--- src/rtl/sipo_deser_pkg.sv ---
// Shared constants for the 4-bit PISO/SIPO serial link.
// Both ends import this so the word width stays in agreement.
package sipo_deser_pkg;

    localparam logic [0:0] ST_IDLE  = 1'b0;
    localparam logic [0:0] ST_SHIFT = 1'b1;

    localparam int SER_WIDTH = 4;

    function automatic int cnt_bits(input int w);
        return $clog2(w + 1);
    endfunction

endpackage

--- src/rtl/sipo_shift_core.sv ---
// Shift register, bit counter and word-completion strobe.
// done_o/word_o are valid in the cycle the last bit is sampled.
module sipo_shift_core
    import sipo_deser_pkg::*;
#(
    parameter int WIDTH     = SER_WIDTH,
    parameter int LSB_FIRST = 1
) (
    input  logic             clk,
    input  logic             rst,
    input  logic             se_in,
    input  logic             se_vld,
    input  logic             clr,
    output logic             done_o,
    output logic [WIDTH-1:0] word_o,
    output logic             busy_o
);

    localparam int CW = cnt_bits(WIDTH);

    logic [WIDTH-1:0] sh_q, sh_d, shifted;
    logic [CW-1:0]    cnt_q, cnt_d;
    logic [0:0]       st_q, st_d;

    assign shifted = (LSB_FIRST != 0) ? {se_in, sh_q[WIDTH-1:1]}
                                      : {sh_q[WIDTH-2:0], se_in};

    always_comb begin
        sh_d   = sh_q;
        cnt_d  = cnt_q;
        st_d   = st_q;
        done_o = 1'b0;
        if (clr) begin
            sh_d  = '0;
            cnt_d = '0;
            st_d  = ST_IDLE;
        end else if (se_vld) begin
            sh_d = shifted;
            if (cnt_q == CW'(WIDTH - 1)) begin
                done_o = 1'b1;
                cnt_d  = '0;
                st_d   = ST_IDLE;
            end else begin
                cnt_d = cnt_q + CW'(1);
                st_d  = ST_SHIFT;
            end
        end
    end

    assign word_o = shifted;
    assign busy_o = (st_q == ST_SHIFT);

    always_ff @(posedge clk or negedge rst) begin
        if (!rst) begin
            sh_q  <= '0;
            cnt_q <= '0;
            st_q  <= ST_IDLE;
        end else begin
            sh_q  <= sh_d;
            cnt_q <= cnt_d;
            st_q  <= st_d;
        end
    end

endmodule

--- src/rtl/sipo_deser.sv ---
// Serial-in parallel-out deserializer with a one-entry output
// holding register, valid/ready handshake and sticky overrun.
module sipo_deser
    import sipo_deser_pkg::*;
#(
    parameter int WIDTH     = SER_WIDTH,
    parameter int LSB_FIRST = 1
) (
    input  logic             clk,
    input  logic             rst,
    input  logic             se_in,
    input  logic             se_vld,
    input  logic             clr,
    output logic [WIDTH-1:0] pa_out,
    output logic             pa_valid,
    input  logic             pa_ready,
    output logic             busy,
    output logic             overrun
);

    logic             done;
    logic [WIDTH-1:0] word;
    logic             busy_q;

    logic [WIDTH-1:0] pa_q, pa_d;
    logic             vld_q, vld_d;
    logic             ovr_q, ovr_d;
    logic             drain;

    sipo_shift_core #(
        .WIDTH     (WIDTH),
        .LSB_FIRST (LSB_FIRST)
    ) u_core (
        .clk    (clk),
        .rst    (rst),
        .se_in  (se_in),
        .se_vld (se_vld),
        .clr    (clr),
        .done_o (done),
        .word_o (word),
        .busy_o (busy_q)
    );

    assign drain = vld_q & pa_ready;

    // A completion may refill the slot on the same edge it drains.
    always_comb begin
        pa_d  = pa_q;
        vld_d = vld_q;
        ovr_d = ovr_q;
        if (drain) begin
            vld_d = 1'b0;
        end
        if (done) begin
            if (!vld_q || drain) begin
                pa_d  = word;
                vld_d = 1'b1;
            end else begin
                ovr_d = 1'b1;
            end
        end
        if (clr) begin
            ovr_d = 1'b0;
        end
    end

    always_ff @(posedge clk or negedge rst) begin
        if (!rst) begin
            pa_q  <= '0;
            vld_q <= 1'b0;
            ovr_q <= 1'b0;
        end else begin
            pa_q  <= pa_d;
            vld_q <= vld_d;
            ovr_q <= ovr_d;
        end
    end

    assign pa_out   = pa_q;
    assign pa_valid = vld_q;
    assign overrun  = ovr_q;
    assign busy     = busy_q;

endmodule

--- config.mk ---
export PLATFORM = ihp-sg13g2
export DESIGN_NAME = sipo_deser
export DESIGN_NICKNAME = d
export VERILOG_FILES = /design/src/rtl/sipo_deser_pkg.sv /design/src/rtl/sipo_shift_core.sv /design/src/rtl/sipo_deser.sv
export SDC_FILE = /design/constraint.sdc
export NUM_CORES = 1
export LEC_CHECK = 0
export BUFFER_PORTS_ARGS = -buffer_cell sg13g2_buf_2
export CAP_MARGIN = 20
export CORE_AREA = 25 25 88 91
export CTS_BUF_LIST = sg13g2_buf_16
export CTS_CLUSTER_DIAMETER = 200
export DETAILED_ROUTE_END_ITERATION = 7
export DIE_AREA = 0 0 113 116
export PLACE_DENSITY = 0.51
export SLEW_MARGIN = 30
export SYNTH_ARGS = -nofsm -noshare
export SYNTH_HDL_FRONTEND = slang
export SYNTH_SLANG_ARGS = --single-unit
export TNS_END_PERCENT = 30
--- constraint.sdc ---
create_clock -name clk -period 0.9 [get_ports clk]
set_input_delay 0.045 -clock clk [delete_from_list [all_inputs] [get_ports clk]]
set_output_delay 0.045 -clock clk [all_outputs]
set_load 0.01 [all_outputs]
==> results of run 1 <==
[Yosys cell counts]
master,n,area (um2)
sg13g2_nor3_1,1,9.07
sg13g2_nor2_1,2,14.5
sg13g2_nand2_1,4,29.0
sg13g2_buf_2,1,9.07
sg13g2_inv_1,3,16.3
sg13g2_dfrbpq_1,13,637
sg13g2_o21ai_1,1,9.07
sg13g2_and3_2,1,12.7
sg13g2_nand3_1,3,27.2
sg13g2_a21oi_1,5,45.4
sg13g2_mux2_1,4,72.6
sg13g2_xor2_1,1,14.5
sg13g2_nor4_2,1,21.8
sg13g2_nor2b_2,1,12.7
sg13g2_nand2b_2,1,14.5
sg13g2_nand2b_1,3,27.2
sg13g2_xnor2_1,1,14.5
[layer usage]
layer	vias up	part of all wire
Metal4	0	0.0036
Metal2	158	0.57
Metal5	-	0
Metal3	2	0.43
Metal1	204	-
[layout make-up]
type	count	share of cell area
sequential	13	0.503
timing repair buffer	17	0.117
multi-input combinational	29	0.256
inverter	3	0.0129
clock buffer	3	0.107
clock inverter	1	0.00429
[report_power, final]
group	switching [mW]	total, mW	internal, mW
Combinational	0.0359	0.0718	0.0359
Clock	0.167	0.655	0.488
Sequential	0.00981	0.832	0.822
Total	0.212	1.56	1.35
[per-stage QoR]
stage          total power, mW  hold WS [ps]  utilization  instances  setup WS (ps)
2_1_floorplan            0.868          97.7            -         46           88.8
3_5_place_dp             0.910           235        0.279         61           18.4
4_1_cts                   1.57           106        0.314         65           16.4
5_1_grt                   1.60           117        0.317         66          -11.9
3_3_place_gp             0.909           230        0.279         61           39.8
6_report                  1.56           111        0.317         66           57.3
[repair_timing]
action | in CTS | in global routing
endpoints found under the setup margin | 0 | 4
setup buffers | 0 | 1
resized for setup | 0 | 1
hold buffers | 0 | 0
[worst paths after layout]
| check | start | to | slack, ps | cells after the start |
|---|---|---|---|---|
| worst max-delay path | u_core.cnt_q[1] | pa_out[1] | 60 | 4 |
| worst min-delay path | se_in | u_core.sh_q[3] | 110 | 3 |
| worst max register to register | u_core.cnt_q[1] | pa_out[1] | 60 | 4 |
| worst min register to register | overrun | overrun | 290 | 2 |
| max in group asynchronous | rst | pa_out[0] | 540 | 2 |
| min in group asynchronous | rst | u_core.cnt_q[1] | 170 | 1 |
[worst max-delay path, cell delays in order, from the launching register on]
cell	delay, ps
sg13g2_dfrbpq_2	190
sg13g2_nand3_1	90
sg13g2_nor4_2	150
sg13g2_buf_2	130
sg13g2_mux2_1	160
[registers in the layout (all words and copies together), names as in the netlist]
signal         cells
u_core.sh_q        3
pa_valid           1
u_core.cnt_q       3
u_core.busy_o      1
pa_out             4
overrun            1
[kinds of logic (layout without fill, tap and decap cells)]
kind of cell              after synthesis  after routing  synth area share
and+or+nand+nor                        17             17             0.171
muxes                                   4              4            0.0735
xor gates and xnor gates                2              2            0.0294
buffers and inverters                   4             24            0.0257
AOI/OAI and AO/OA                       6              6            0.0551
DFF                                    13             13             0.645
==> run_summary.xml, run 1 <==
<?xml version="1.0" encoding="UTF-8"?>
<metrics>
  <group name="outcome">
    <metric name="run_status" unit="">finished, final reports clean</metric>
  </group>
  <group name="floorplan">
    <metric name="design.portCount" unit="">13</metric>
    <metric name="die_area" unit="um2">13100</metric>
    <metric name="floorplan.initialDensity" unit="">0.246</metric>
    <metric name="taps" unit="">0</metric>
    <metric name="rows" unit="">17</metric>
    <metric name="overall_die_height" unit="um">116</metric>
    <metric name="core_area" unit="um2">4010</metric>
    <metric name="fp.dieW" unit="um">113</metric>
  </group>
  <group name="placement">
    <metric name="place_area" unit="um2">1120</metric>
    <metric name="place.gp.congestion" unit="">0.478</metric>
    <metric name="port-buffer-count" unit="">12</metric>
    <metric name="dpl.hpwl" unit="um">1300</metric>
  </group>
  <group name="global_route">
    <metric name="groute.layer.metal4.usage" unit="">0</metric>
    <metric name="largest_net_degree_at_the_start_of_global_routing" unit="">9</metric>
    <metric name="overflow" unit="">0</metric>
    <metric name="global_route_wire_length_before_repair" unit="um">2680</metric>
    <metric name="grt.metal3_usage" unit="">0.0308</metric>
    <metric name="metal2_usage" unit="">0.0499</metric>
    <metric name="grt_pass1_vias" unit="">402</metric>
    <metric name="globalRouteTotalUtil" unit="">0.0197</metric>
    <metric name="top_usage_layer" unit="">Metal2</metric>
    <metric name="number_of_antenna_violations_at_the_first_check_in_global_routing" unit="">0</metric>
  </group>
  <group name="synth">
    <metric name="synthesized_cell_area" unit="um2">987</metric>
    <metric name="number_of_different_library_cells_in_the_post_synthesis_netlist" unit="">17</metric>
    <metric name="number_of_synthesized_register_bits" unit="">13</metric>
    <metric name="yosys_warnings" unit="">1</metric>
    <metric name="ys_seq_area_frac" unit="">0.645</metric>
    <metric name="post_synth.cell_area_avg" unit="um2">21.5</metric>
    <metric name="synth_nets" unit="">52</metric>
    <metric name="synth_cells" unit="">46</metric>
  </group>
  <group name="sta">
    <metric name="final_hold_viol_count" unit="">0</metric>
    <metric name="final-setup-viol-count" unit="">0</metric>
    <metric name="tightest_slew" unit="ps">150</metric>
    <metric name="timing.setup.tns" unit="ps">0</metric>
    <metric name="slew_violations" unit="">0</metric>
    <metric name="min_tclk_post_route" unit="ps">843</metric>
    <metric name="slew_headroom" unit="">0.940</metric>
    <metric name="final.period_utilization" unit="">0.936</metric>
    <metric name="max_clock_freq" unit="GHz">1.19</metric>
    <metric name="skew" unit="ps">1.05</metric>
    <metric name="number_of_max_fanout_violations_in_the_final_report" unit="">0</metric>
  </group>
  <group name="worst_setup_path">
    <metric name="worstPathMaxFanout" unit="">4</metric>
    <metric name="critical_path_arrival" unit="ps">850</metric>
    <metric name="cp_data_required_time" unit="ps">900</metric>
    <metric name="crit_path_start_kind" unit="">flop</metric>
    <metric name="cp-end-kind" unit="">flop</metric>
    <metric name="critical_path_class" unit="">flop to flop</metric>
  </group>
  <group name="finish">
    <metric name="fillCellCount" unit="">261</metric>
    <metric name="mostFrequentLayoutCells" unit="">sg13g2_buf_2, sg13g2_dfrbpq_1, sg13g2_a21oi_1</metric>
    <metric name="post-route-cell-area" unit="um2">1270</metric>
    <metric name="layout.nets" unit="">73</metric>
    <metric name="post_route_cells_drive_above_1_share" unit="">0.333</metric>
    <metric name="number_of_antenna_diodes" unit="">0</metric>
    <metric name="seq_area" unit="um2">639</metric>
    <metric name="post_synthesis_to_final_layout_area_growth" unit="%">28.7</metric>
    <metric name="most_common_cell_after_layout_fill_and_taps_aside" unit="">sg13g2_buf_2</metric>
    <metric name="multiInputGateArea" unit="um2">325</metric>
  </group>
  <group name="route">
    <metric name="metal4_length" unit="um">6</metric>
    <metric name="wl_metal2" unit="um">952</metric>
    <metric name="metal3_length" unit="um">717</metric>
    <metric name="route.detailed.vias_per_inst" unit="">5.52</metric>
    <metric name="drt_first_iter_violations" unit="">13</metric>
    <metric name="dr_pass1_iterations" unit="">3</metric>
    <metric name="num_vias" unit="">364</metric>
    <metric name="drt_drc_violations_left" unit="">0</metric>
    <metric name="post_drt_wl_per_cell" unit="um">25.4</metric>
    <metric name="routed_wl" unit="um">1680</metric>
    <metric name="antenna_violation_net_count_after_detailed_routing" unit="">0</metric>
  </group>
  <group name="cts">
    <metric name="ctsLongestPathBuffers" unit="">2</metric>
    <metric name="cts_tree" unit="">built</metric>
    <metric name="htreeDepth" unit="">1</metric>
    <metric name="insertion_delay" unit="ps">120</metric>
    <metric name="cts_sinks" unit="">13</metric>
    <metric name="clk_root_buffer_cell" unit="">sg13g2_buf_16</metric>
    <metric name="clkTransAtPathRegs" unit="ps">20</metric>
    <metric name="cts_buffers" unit="">3</metric>
  </group>
  <group name="worst_hold_path">
    <metric name="min-delay-path-class" unit="">input port to flop</metric>
  </group>
  <group name="power">
    <metric name="p_per_area" unit="nW/um2">1230</metric>
    <metric name="power_leakage" unit="nW">179</metric>
    <metric name="vdd_ir_drop_max" unit="mV">5.93</metric>
  </group>
  <group name="flow_run">
    <metric name="max_cap_violations" unit="">0</metric>
  </group>
</metrics>
Power figures use the tool's default switching activity.
==> run 2: changes to the inputs <==
==> constraint.sdc (replaced) <==
create_clock -name clk -period 0.9 [get_ports clk]
set_input_delay 0.045 -clock clk [delete_from_list [all_inputs] [get_ports clk]]
set_output_delay 0.045 -clock clk [all_outputs]
set_load 0.05 [all_outputs]
==> run_summary.xml, run 2 (synthesis gave the netlist of run 1 again) <==
<?xml version="1.0" encoding="UTF-8"?>
<metrics>
  <group name="route">
    <metric name="dr_pass1_iterations" unit="">3</metric>
    <metric name="antenna_violation_net_count_after_detailed_routing" unit="">0</metric>
    <metric name="num_vias" unit="">366</metric>
    <metric name="drt_drc_violations_left" unit="">0</metric>
    <metric name="post_drt_wl_per_cell" unit="um">26.1</metric>
    <metric name="metal4_length" unit="um">0</metric>
    <metric name="route.detailed.vias_per_inst" unit="">5.55</metric>
    <metric name="metal3_length" unit="um">760</metric>
    <metric name="routed_wl" unit="um">1720</metric>
    <metric name="drt_first_iter_violations" unit="">9</metric>
    <metric name="wl_metal2" unit="um">961</metric>
  </group>
  <group name="power">
    <metric name="p_per_area" unit="nW/um2">1250</metric>
    <metric name="power_leakage" unit="nW">176</metric>
    <metric name="p_sw" unit="mW">0.236</metric>
    <metric name="power.share.sequential" unit="">0.526</metric>
    <metric name="switching_share" unit="">0.149</metric>
    <metric name="vdd_ir_drop_max" unit="mV">1.72</metric>
    <metric name="clkPwrFrac" unit="">0.413</metric>
    <metric name="power.share.combinational" unit="">0.061</metric>
    <metric name="cellInternalPower" unit="mW">1.35</metric>
  </group>
  <group name="sta">
    <metric name="number_of_max_fanout_violations_in_the_final_report" unit="">0</metric>
    <metric name="final.period_utilization" unit="">0.896</metric>
    <metric name="min_tclk_post_route" unit="ps">806</metric>
    <metric name="holdWs" unit="ps">113</metric>
    <metric name="slew_violations" unit="">0</metric>
    <metric name="timing.setup.tns" unit="ps">0</metric>
    <metric name="skew" unit="ps">1.10</metric>
    <metric name="max_clock_freq" unit="GHz">1.24</metric>
    <metric name="final_hold_viol_count" unit="">0</metric>
    <metric name="unrepaired_setup_endpoints_after_global_routing" unit="">no</metric>
    <metric name="tightest_slew" unit="ps">157</metric>
    <metric name="final-setup-viol-count" unit="">0</metric>
    <metric name="slew_headroom" unit="">0.937</metric>
  </group>
  <group name="floorplan">
    <metric name="floorplan.initialDensity" unit="">0.246</metric>
    <metric name="die_area" unit="um2">13100</metric>
    <metric name="overall_die_height" unit="um">116</metric>
    <metric name="design.portCount" unit="">13</metric>
    <metric name="taps" unit="">0</metric>
    <metric name="fp.dieW" unit="um">113</metric>
    <metric name="rows" unit="">17</metric>
    <metric name="core_area" unit="um2">4010</metric>
  </group>
  <group name="finish">
    <metric name="number_of_antenna_diodes" unit="">0</metric>
    <metric name="most_common_cell_after_layout_fill_and_taps_aside" unit="">sg13g2_buf_2</metric>
    <metric name="mostFrequentLayoutCells" unit="">sg13g2_buf_2, sg13g2_dfrbpq_1, sg13g2_a21oi_1</metric>
    <metric name="layout.nets" unit="">73</metric>
    <metric name="post_layout_nonfiller_instances" unit="">66</metric>
    <metric name="post_route_cells_drive_above_1_share" unit="">0.333</metric>
    <metric name="post-route-cell-area" unit="um2">1270</metric>
    <metric name="post_synthesis_to_final_layout_area_growth" unit="%">28.7</metric>
    <metric name="largest_reg_flops" unit="">4</metric>
  </group>
  <group name="global_route">
    <metric name="largest_net_degree_at_the_start_of_global_routing" unit="">9</metric>
    <metric name="globalRouteTotalUtil" unit="">0.0193</metric>
    <metric name="overflow" unit="">0</metric>
    <metric name="grt_pass1_vias" unit="">421</metric>
    <metric name="number_of_antenna_violations_at_the_first_check_in_global_routing" unit="">0</metric>
    <metric name="global_route_wire_length_before_repair" unit="um">2710</metric>
  </group>
  <group name="worst_setup_path">
    <metric name="worstPathMaxFanout" unit="">4</metric>
    <metric name="rrSetupSlack" unit="ps">90</metric>
    <metric name="critical_path_arrival" unit="ps">810</metric>
    <metric name="cp-end-kind" unit="">flop</metric>
    <metric name="crit_path_start_kind" unit="">flop</metric>
    <metric name="cp_data_required_time" unit="ps">900</metric>
    <metric name="critical_path_class" unit="">flop to flop</metric>
  </group>
  <group name="outcome">
    <metric name="run_status" unit="">finished, final reports clean</metric>
  </group>
  <group name="flow_run">
    <metric name="max_cap_violations" unit="">0</metric>
  </group>
  <group name="cts">
    <metric name="clkTransAtPathRegs" unit="ps">20</metric>
    <metric name="htreeDepth" unit="">1</metric>
    <metric name="holdBufCountCts" unit="">0</metric>
    <metric name="insertion_delay" unit="ps">120</metric>
    <metric name="postCtsSetupRepairBufs" unit="">0</metric>
    <metric name="cts_sinks" unit="">13</metric>
    <metric name="ctsLongestPathBuffers" unit="">2</metric>
    <metric name="cts_tree" unit="">built</metric>
    <metric name="cts_buffers" unit="">3</metric>
    <metric name="clk_root_buffer_cell" unit="">sg13g2_buf_16</metric>
    <metric name="post_cts.resized_instances" unit="">0</metric>
  </group>
  <group name="placement">
    <metric name="place_area" unit="um2">1130</metric>
    <metric name="dpl.hpwl" unit="um">1380</metric>
    <metric name="port-buffer-count" unit="">12</metric>
    <metric name="place.gp.congestion" unit="">0.486</metric>
    <metric name="post-place-cells" unit="">62</metric>
  </group>
  <group name="worst_hold_path">
    <metric name="min-delay-path-class" unit="">input port to flop</metric>
  </group>
</metrics>
## run 2: worst paths after layout
path | startpoint | to | cells after the start
setup / recovery | pa_valid | pa_out[2] | 4
hold / removal | se_in | u_core.sh_q[3] | 3
setup reg to reg | pa_valid | pa_out[2] | 4
hold reg to reg | overrun | overrun | 2
max in group asynchronous | rst | pa_valid | 2
min in group asynchronous | rst | pa_out[3] | 1
## run 2: power by group through the flow
| stage | clock, mW | combinational [mW] | sequential [mW] |
|---|---|---|---|
| 4_1_cts | 0.664 | 0.0990 | 0.833 |
| 6_report | 0.654 | 0.0967 | 0.833 |
| 3_3_place_gp | 0 | 0.0991 | 0.838 |
| 5_1_grt | 0.686 | 0.106 | 0.836 |
| 3_5_place_dp | 0 | 0.0984 | 0.839 |
| 2_1_floorplan | 0 | 0.0274 | 0.866 |
## run 2: worst max-delay path, cell delays in order, from the launching register on
cell and delay (ps):
sg13g2_dfrbpq_2 180, sg13g2_nor2b_2 90, sg13g2_nor4_2 130, sg13g2_buf_2 130
sg13g2_mux2_1 160
## run 2: metrics by stage
| step | worst slack [ps] | total power [mW] | utilization |
|---|---|---|---|
| 2_1_floorplan | -6.69 | 0.893 | - |
| 6_report | 93.6 | 1.58 | 0.317 |
| 3_5_place_dp | 92.7 | 0.937 | 0.281 |
| 4_1_cts | 83.2 | 1.60 | 0.317 |
| 3_3_place_gp | 89.4 | 0.937 | 0.281 |
| 5_1_grt | 48.4 | 1.63 | 0.317 |
## run 2: per-layer routing
layer / GRT usage / share of wire / up-vias
Metal2: 0.0471 / 0.56 / 162
Metal4: 0 / 0 / 0
Metal3: 0.0314 / 0.44 / 0
Metal1: - / - / 204
Metal5: 0 / 0 / -
## run 2: layout make-up
type	instances	area (um2)
multi-input cells	29	325
clock buffers	3	136
clock inverters	1	5.44
flip-flops and latches	13	639
inverters	3	16.3
repair buffers	17	149
fillers	274	2740
==> run 3: changes to the inputs <==
--- a/config.mk
+++ b/config.mk
@@ -5,6 +5,7 @@
 export SDC_FILE = /design/constraint.sdc
 export NUM_CORES = 1
 export LEC_CHECK = 0
+export ABC_AREA = 1
 export BUFFER_PORTS_ARGS = -buffer_cell sg13g2_buf_2
 export CAP_MARGIN = 20
 export CORE_AREA = 25 25 88 91
==> run_summary.xml, run 3 <==
<?xml version="1.0" encoding="UTF-8"?>
<metrics>
  <group name="sta">
    <metric name="slew_violations" unit="">0</metric>
    <metric name="timing.setup.tns" unit="ps">0</metric>
    <metric name="final-setup-viol-count" unit="">0</metric>
    <metric name="final.period_utilization" unit="">0.863</metric>
    <metric name="holdWs" unit="ps">59.1</metric>
    <metric name="slew_headroom" unit="">0.937</metric>
    <metric name="max_clock_freq" unit="GHz">1.29</metric>
    <metric name="number_of_max_fanout_violations_in_the_final_report" unit="">0</metric>
    <metric name="tightest_slew" unit="ps">157</metric>
    <metric name="min_tclk_post_route" unit="ps">777</metric>
    <metric name="final_hold_viol_count" unit="">0</metric>
    <metric name="unrepaired_setup_endpoints_after_global_routing" unit="">no</metric>
    <metric name="skew" unit="ps">0.748</metric>
  </group>
  <group name="synth">
    <metric name="synth_cells" unit="">57</metric>
    <metric name="netlist.area_leader.share" unit="">0.638</metric>
    <metric name="post_synth.cell_area_avg" unit="um2">17.5</metric>
    <metric name="number_of_different_library_cells_in_the_post_synthesis_netlist" unit="">13</metric>
    <metric name="ys_seq_area_frac" unit="">0.638</metric>
    <metric name="synth_top_cells_by_area" unit="">sg13g2_dfrbpq_1, sg13g2_nand2_1, sg13g2_o21ai_1</metric>
    <metric name="synth.cells.most_frequent" unit="">sg13g2_dfrbpq_1, sg13g2_nand2_1, sg13g2_inv_1, sg13g2_o21ai_1</metric>
    <metric name="yosys.area.top_type" unit="">sg13g2_dfrbpq_1</metric>
    <metric name="number_of_synthesized_register_bits" unit="">13</metric>
    <metric name="synth_nets" unit="">63</metric>
    <metric name="synthesized_cell_area" unit="um2">998</metric>
    <metric name="yosys_warnings" unit="">1</metric>
    <metric name="synth_top_flop_cell" unit="">sg13g2_dfrbpq_1</metric>
  </group>
  <group name="global_route">
    <metric name="global_route_wire_length_before_repair" unit="um">2710</metric>
    <metric name="largest_net_degree_at_the_start_of_global_routing" unit="">8</metric>
    <metric name="overflow" unit="">0</metric>
    <metric name="grt_pass1_vias" unit="">470</metric>
    <metric name="number_of_antenna_violations_at_the_first_check_in_global_routing" unit="">0</metric>
    <metric name="globalRouteTotalUtil" unit="">0.0189</metric>
  </group>
  <group name="power">
    <metric name="p_per_area" unit="nW/um2">1410</metric>
    <metric name="power_leakage" unit="nW">179</metric>
    <metric name="vdd_ir_drop_max" unit="mV">9.68</metric>
  </group>
  <group name="finish">
    <metric name="post_layout_nonfiller_instances" unit="">76</metric>
    <metric name="largest_reg_flops" unit="">4</metric>
    <metric name="post_route_cells_drive_above_1_share" unit="">0.263</metric>
    <metric name="post_synthesis_to_final_layout_area_growth" unit="%">27.5</metric>
    <metric name="mostFrequentLayoutCells" unit="">sg13g2_nand2_1, sg13g2_buf_2, sg13g2_dfrbpq_1, sg13g2_inv_1, sg13g2_o21ai_1</metric>
    <metric name="number_of_antenna_diodes" unit="">0</metric>
    <metric name="fillCellCount" unit="">264</metric>
    <metric name="layout.nets" unit="">83</metric>
  </group>
  <group name="worst_setup_path">
    <metric name="path_cells" unit="">nand2_2 -&gt; nor2b_2 -&gt; buf_1 -&gt; nand4_1 -&gt; nand2_1</metric>
    <metric name="rrSetupSlack" unit="ps">120</metric>
    <metric name="startpoint" unit="">u_core.cnt_q[0]</metric>
    <metric name="crit-reg2reg-launch" unit="">u_core.cnt_q[0]</metric>
    <metric name="critical_path_arrival" unit="ps">780</metric>
    <metric name="cpMaxStageDelayCell" unit="">sg13g2_dfrbpq_1</metric>
    <metric name="worstPathMaxFanout" unit="">7</metric>
    <metric name="cp_data_required_time" unit="ps">900</metric>
    <metric name="crit_path_end" unit="">pa_out[1]</metric>
    <metric name="timing.critical_path.depth" unit="">5</metric>
    <metric name="crit_path_start_kind" unit="">flop</metric>
    <metric name="cp-end-kind" unit="">flop</metric>
    <metric name="worst_path_dominant_cell_family" unit="">simple AND/OR/NAND/NOR gates</metric>
    <metric name="worst-r2r-cell-count" unit="">5</metric>
    <metric name="worstPathBufferInverterCount" unit="">1</metric>
    <metric name="critical_path_class" unit="">flop to flop</metric>
    <metric name="cpPeakStageDelay" unit="ps">210</metric>
    <metric name="regToRegEndpoint" unit="">pa_out[1]</metric>
  </group>
  <group name="cts">
    <metric name="clk_root_buffer_cell" unit="">sg13g2_buf_16</metric>
    <metric name="htreeDepth" unit="">1</metric>
    <metric name="cts_sinks" unit="">13</metric>
    <metric name="clkTransAtPathRegs" unit="ps">20</metric>
    <metric name="cts_buffers" unit="">3</metric>
    <metric name="cts_tree" unit="">built</metric>
    <metric name="holdBufCountCts" unit="">0</metric>
    <metric name="post_cts.resized_instances" unit="">0</metric>
    <metric name="ctsLongestPathBuffers" unit="">2</metric>
    <metric name="postCtsSetupRepairBufs" unit="">0</metric>
    <metric name="insertion_delay" unit="ps">120</metric>
  </group>
  <group name="floorplan">
    <metric name="fp.dieW" unit="um">113</metric>
    <metric name="floorplan.initialDensity" unit="">0.249</metric>
    <metric name="core_area" unit="um2">4010</metric>
    <metric name="rows" unit="">17</metric>
    <metric name="taps" unit="">0</metric>
    <metric name="die_area" unit="um2">13100</metric>
    <metric name="overall_die_height" unit="um">116</metric>
    <metric name="design.portCount" unit="">13</metric>
  </group>
  <group name="placement">
    <metric name="port-buffer-count" unit="">12</metric>
    <metric name="place.gp.congestion" unit="">0.496</metric>
    <metric name="dpl.hpwl" unit="um">1340</metric>
    <metric name="post-place-cells" unit="">72</metric>
  </group>
  <group name="route">
    <metric name="metal3_length" unit="um">723</metric>
    <metric name="wl_metal2" unit="um">892</metric>
    <metric name="num_vias" unit="">412</metric>
    <metric name="antenna_violation_net_count_after_detailed_routing" unit="">0</metric>
    <metric name="drt_drc_violations_left" unit="">0</metric>
    <metric name="routed_wl" unit="um">1640</metric>
    <metric name="drt_first_iter_violations" unit="">8</metric>
    <metric name="route.detailed.vias_per_inst" unit="">5.42</metric>
    <metric name="post_drt_wl_per_cell" unit="um">21.5</metric>
    <metric name="dr_pass1_iterations" unit="">2</metric>
    <metric name="metal4_length" unit="um">20</metric>
  </group>
  <group name="outcome">
    <metric name="run_status" unit="">finished, final reports clean</metric>
  </group>
  <group name="worst_hold_path">
    <metric name="min-delay-path-class" unit="">input port to flop</metric>
  </group>
  <group name="flow_run">
    <metric name="max_cap_violations" unit="">0</metric>
  </group>
</metrics>
==> run 3: changes by cell type after synthesis, sizes merged, moves of 2 or more <==
cell,previous run,this run
nand4,0,4
nor2,2,4
inv,3,9
mux2,4,0
nand2,4,14
nand2b,4,0
o21ai,1,5
==> run 3: worst min path at each step <==
stage / start / to / slack [ps] / cells past startpoint
2_1_floorplan: clr / overrun / 100 / 1
3_3_place_gp: clr / overrun / 180 / 2
3_5_place_dp: clr / overrun / 190 / 2
4_1_cts: clr / overrun / 60 / 2
5_1_grt: clr / overrun / 60 / 2
6_report: clr / overrun / 60 / 2
==> run 3: layout make-up <==
class                      count  area, um2  share of cell area
clock buffer                   3        136               0.107
clock inverter                 1       5.44             0.00428
inverter                       9       54.4              0.0428
multi-input combinational     35        307               0.241
sequential                    13        637               0.501
timing repair buffer          15        132               0.104
==> run 3: where the power goes <==
part / total, mW / internal, mW / switching [mW]
Combinational: 0.214 / 0.0644 / 0.149
Sequential: 0.931 / 0.898 / 0.0327
Clock: 0.647 / 0.488 / 0.159
==> run 3: routing by layer <==
layer / track usage / part of all wire / vias to the layer above
Metal1: - / - / 236
Metal2: 0.0464 / 0.55 / 172
Metal3: 0.0308 / 0.44 / 4
Metal4: 0 / 0.012 / 0
Metal5: 0 / 0 / -
==> run 3: cells by family after synthesis <==
group | after synthesis | synth area share
AO/OA/AOI/OAI | 10 | 0.0945
flip-flops | 13 | 0.638
buffers and inverters | 9 | 0.0545
AND/OR/NAND/NOR | 25 | 0.213
==> run 3: metrics by stage <==
stage	setup WS [ps]	area [um2]	power [mW]	util
2_1_floorplan	96.0	998	1.07	-
3_5_place_dp	127	1130	1.15	0.282
5_1_grt	23.6	1270	1.86	0.317
6_report	123	1270	1.79	0.317
3_3_place_gp	147	1130	1.15	0.282
4_1_cts	122	1270	1.81	0.317
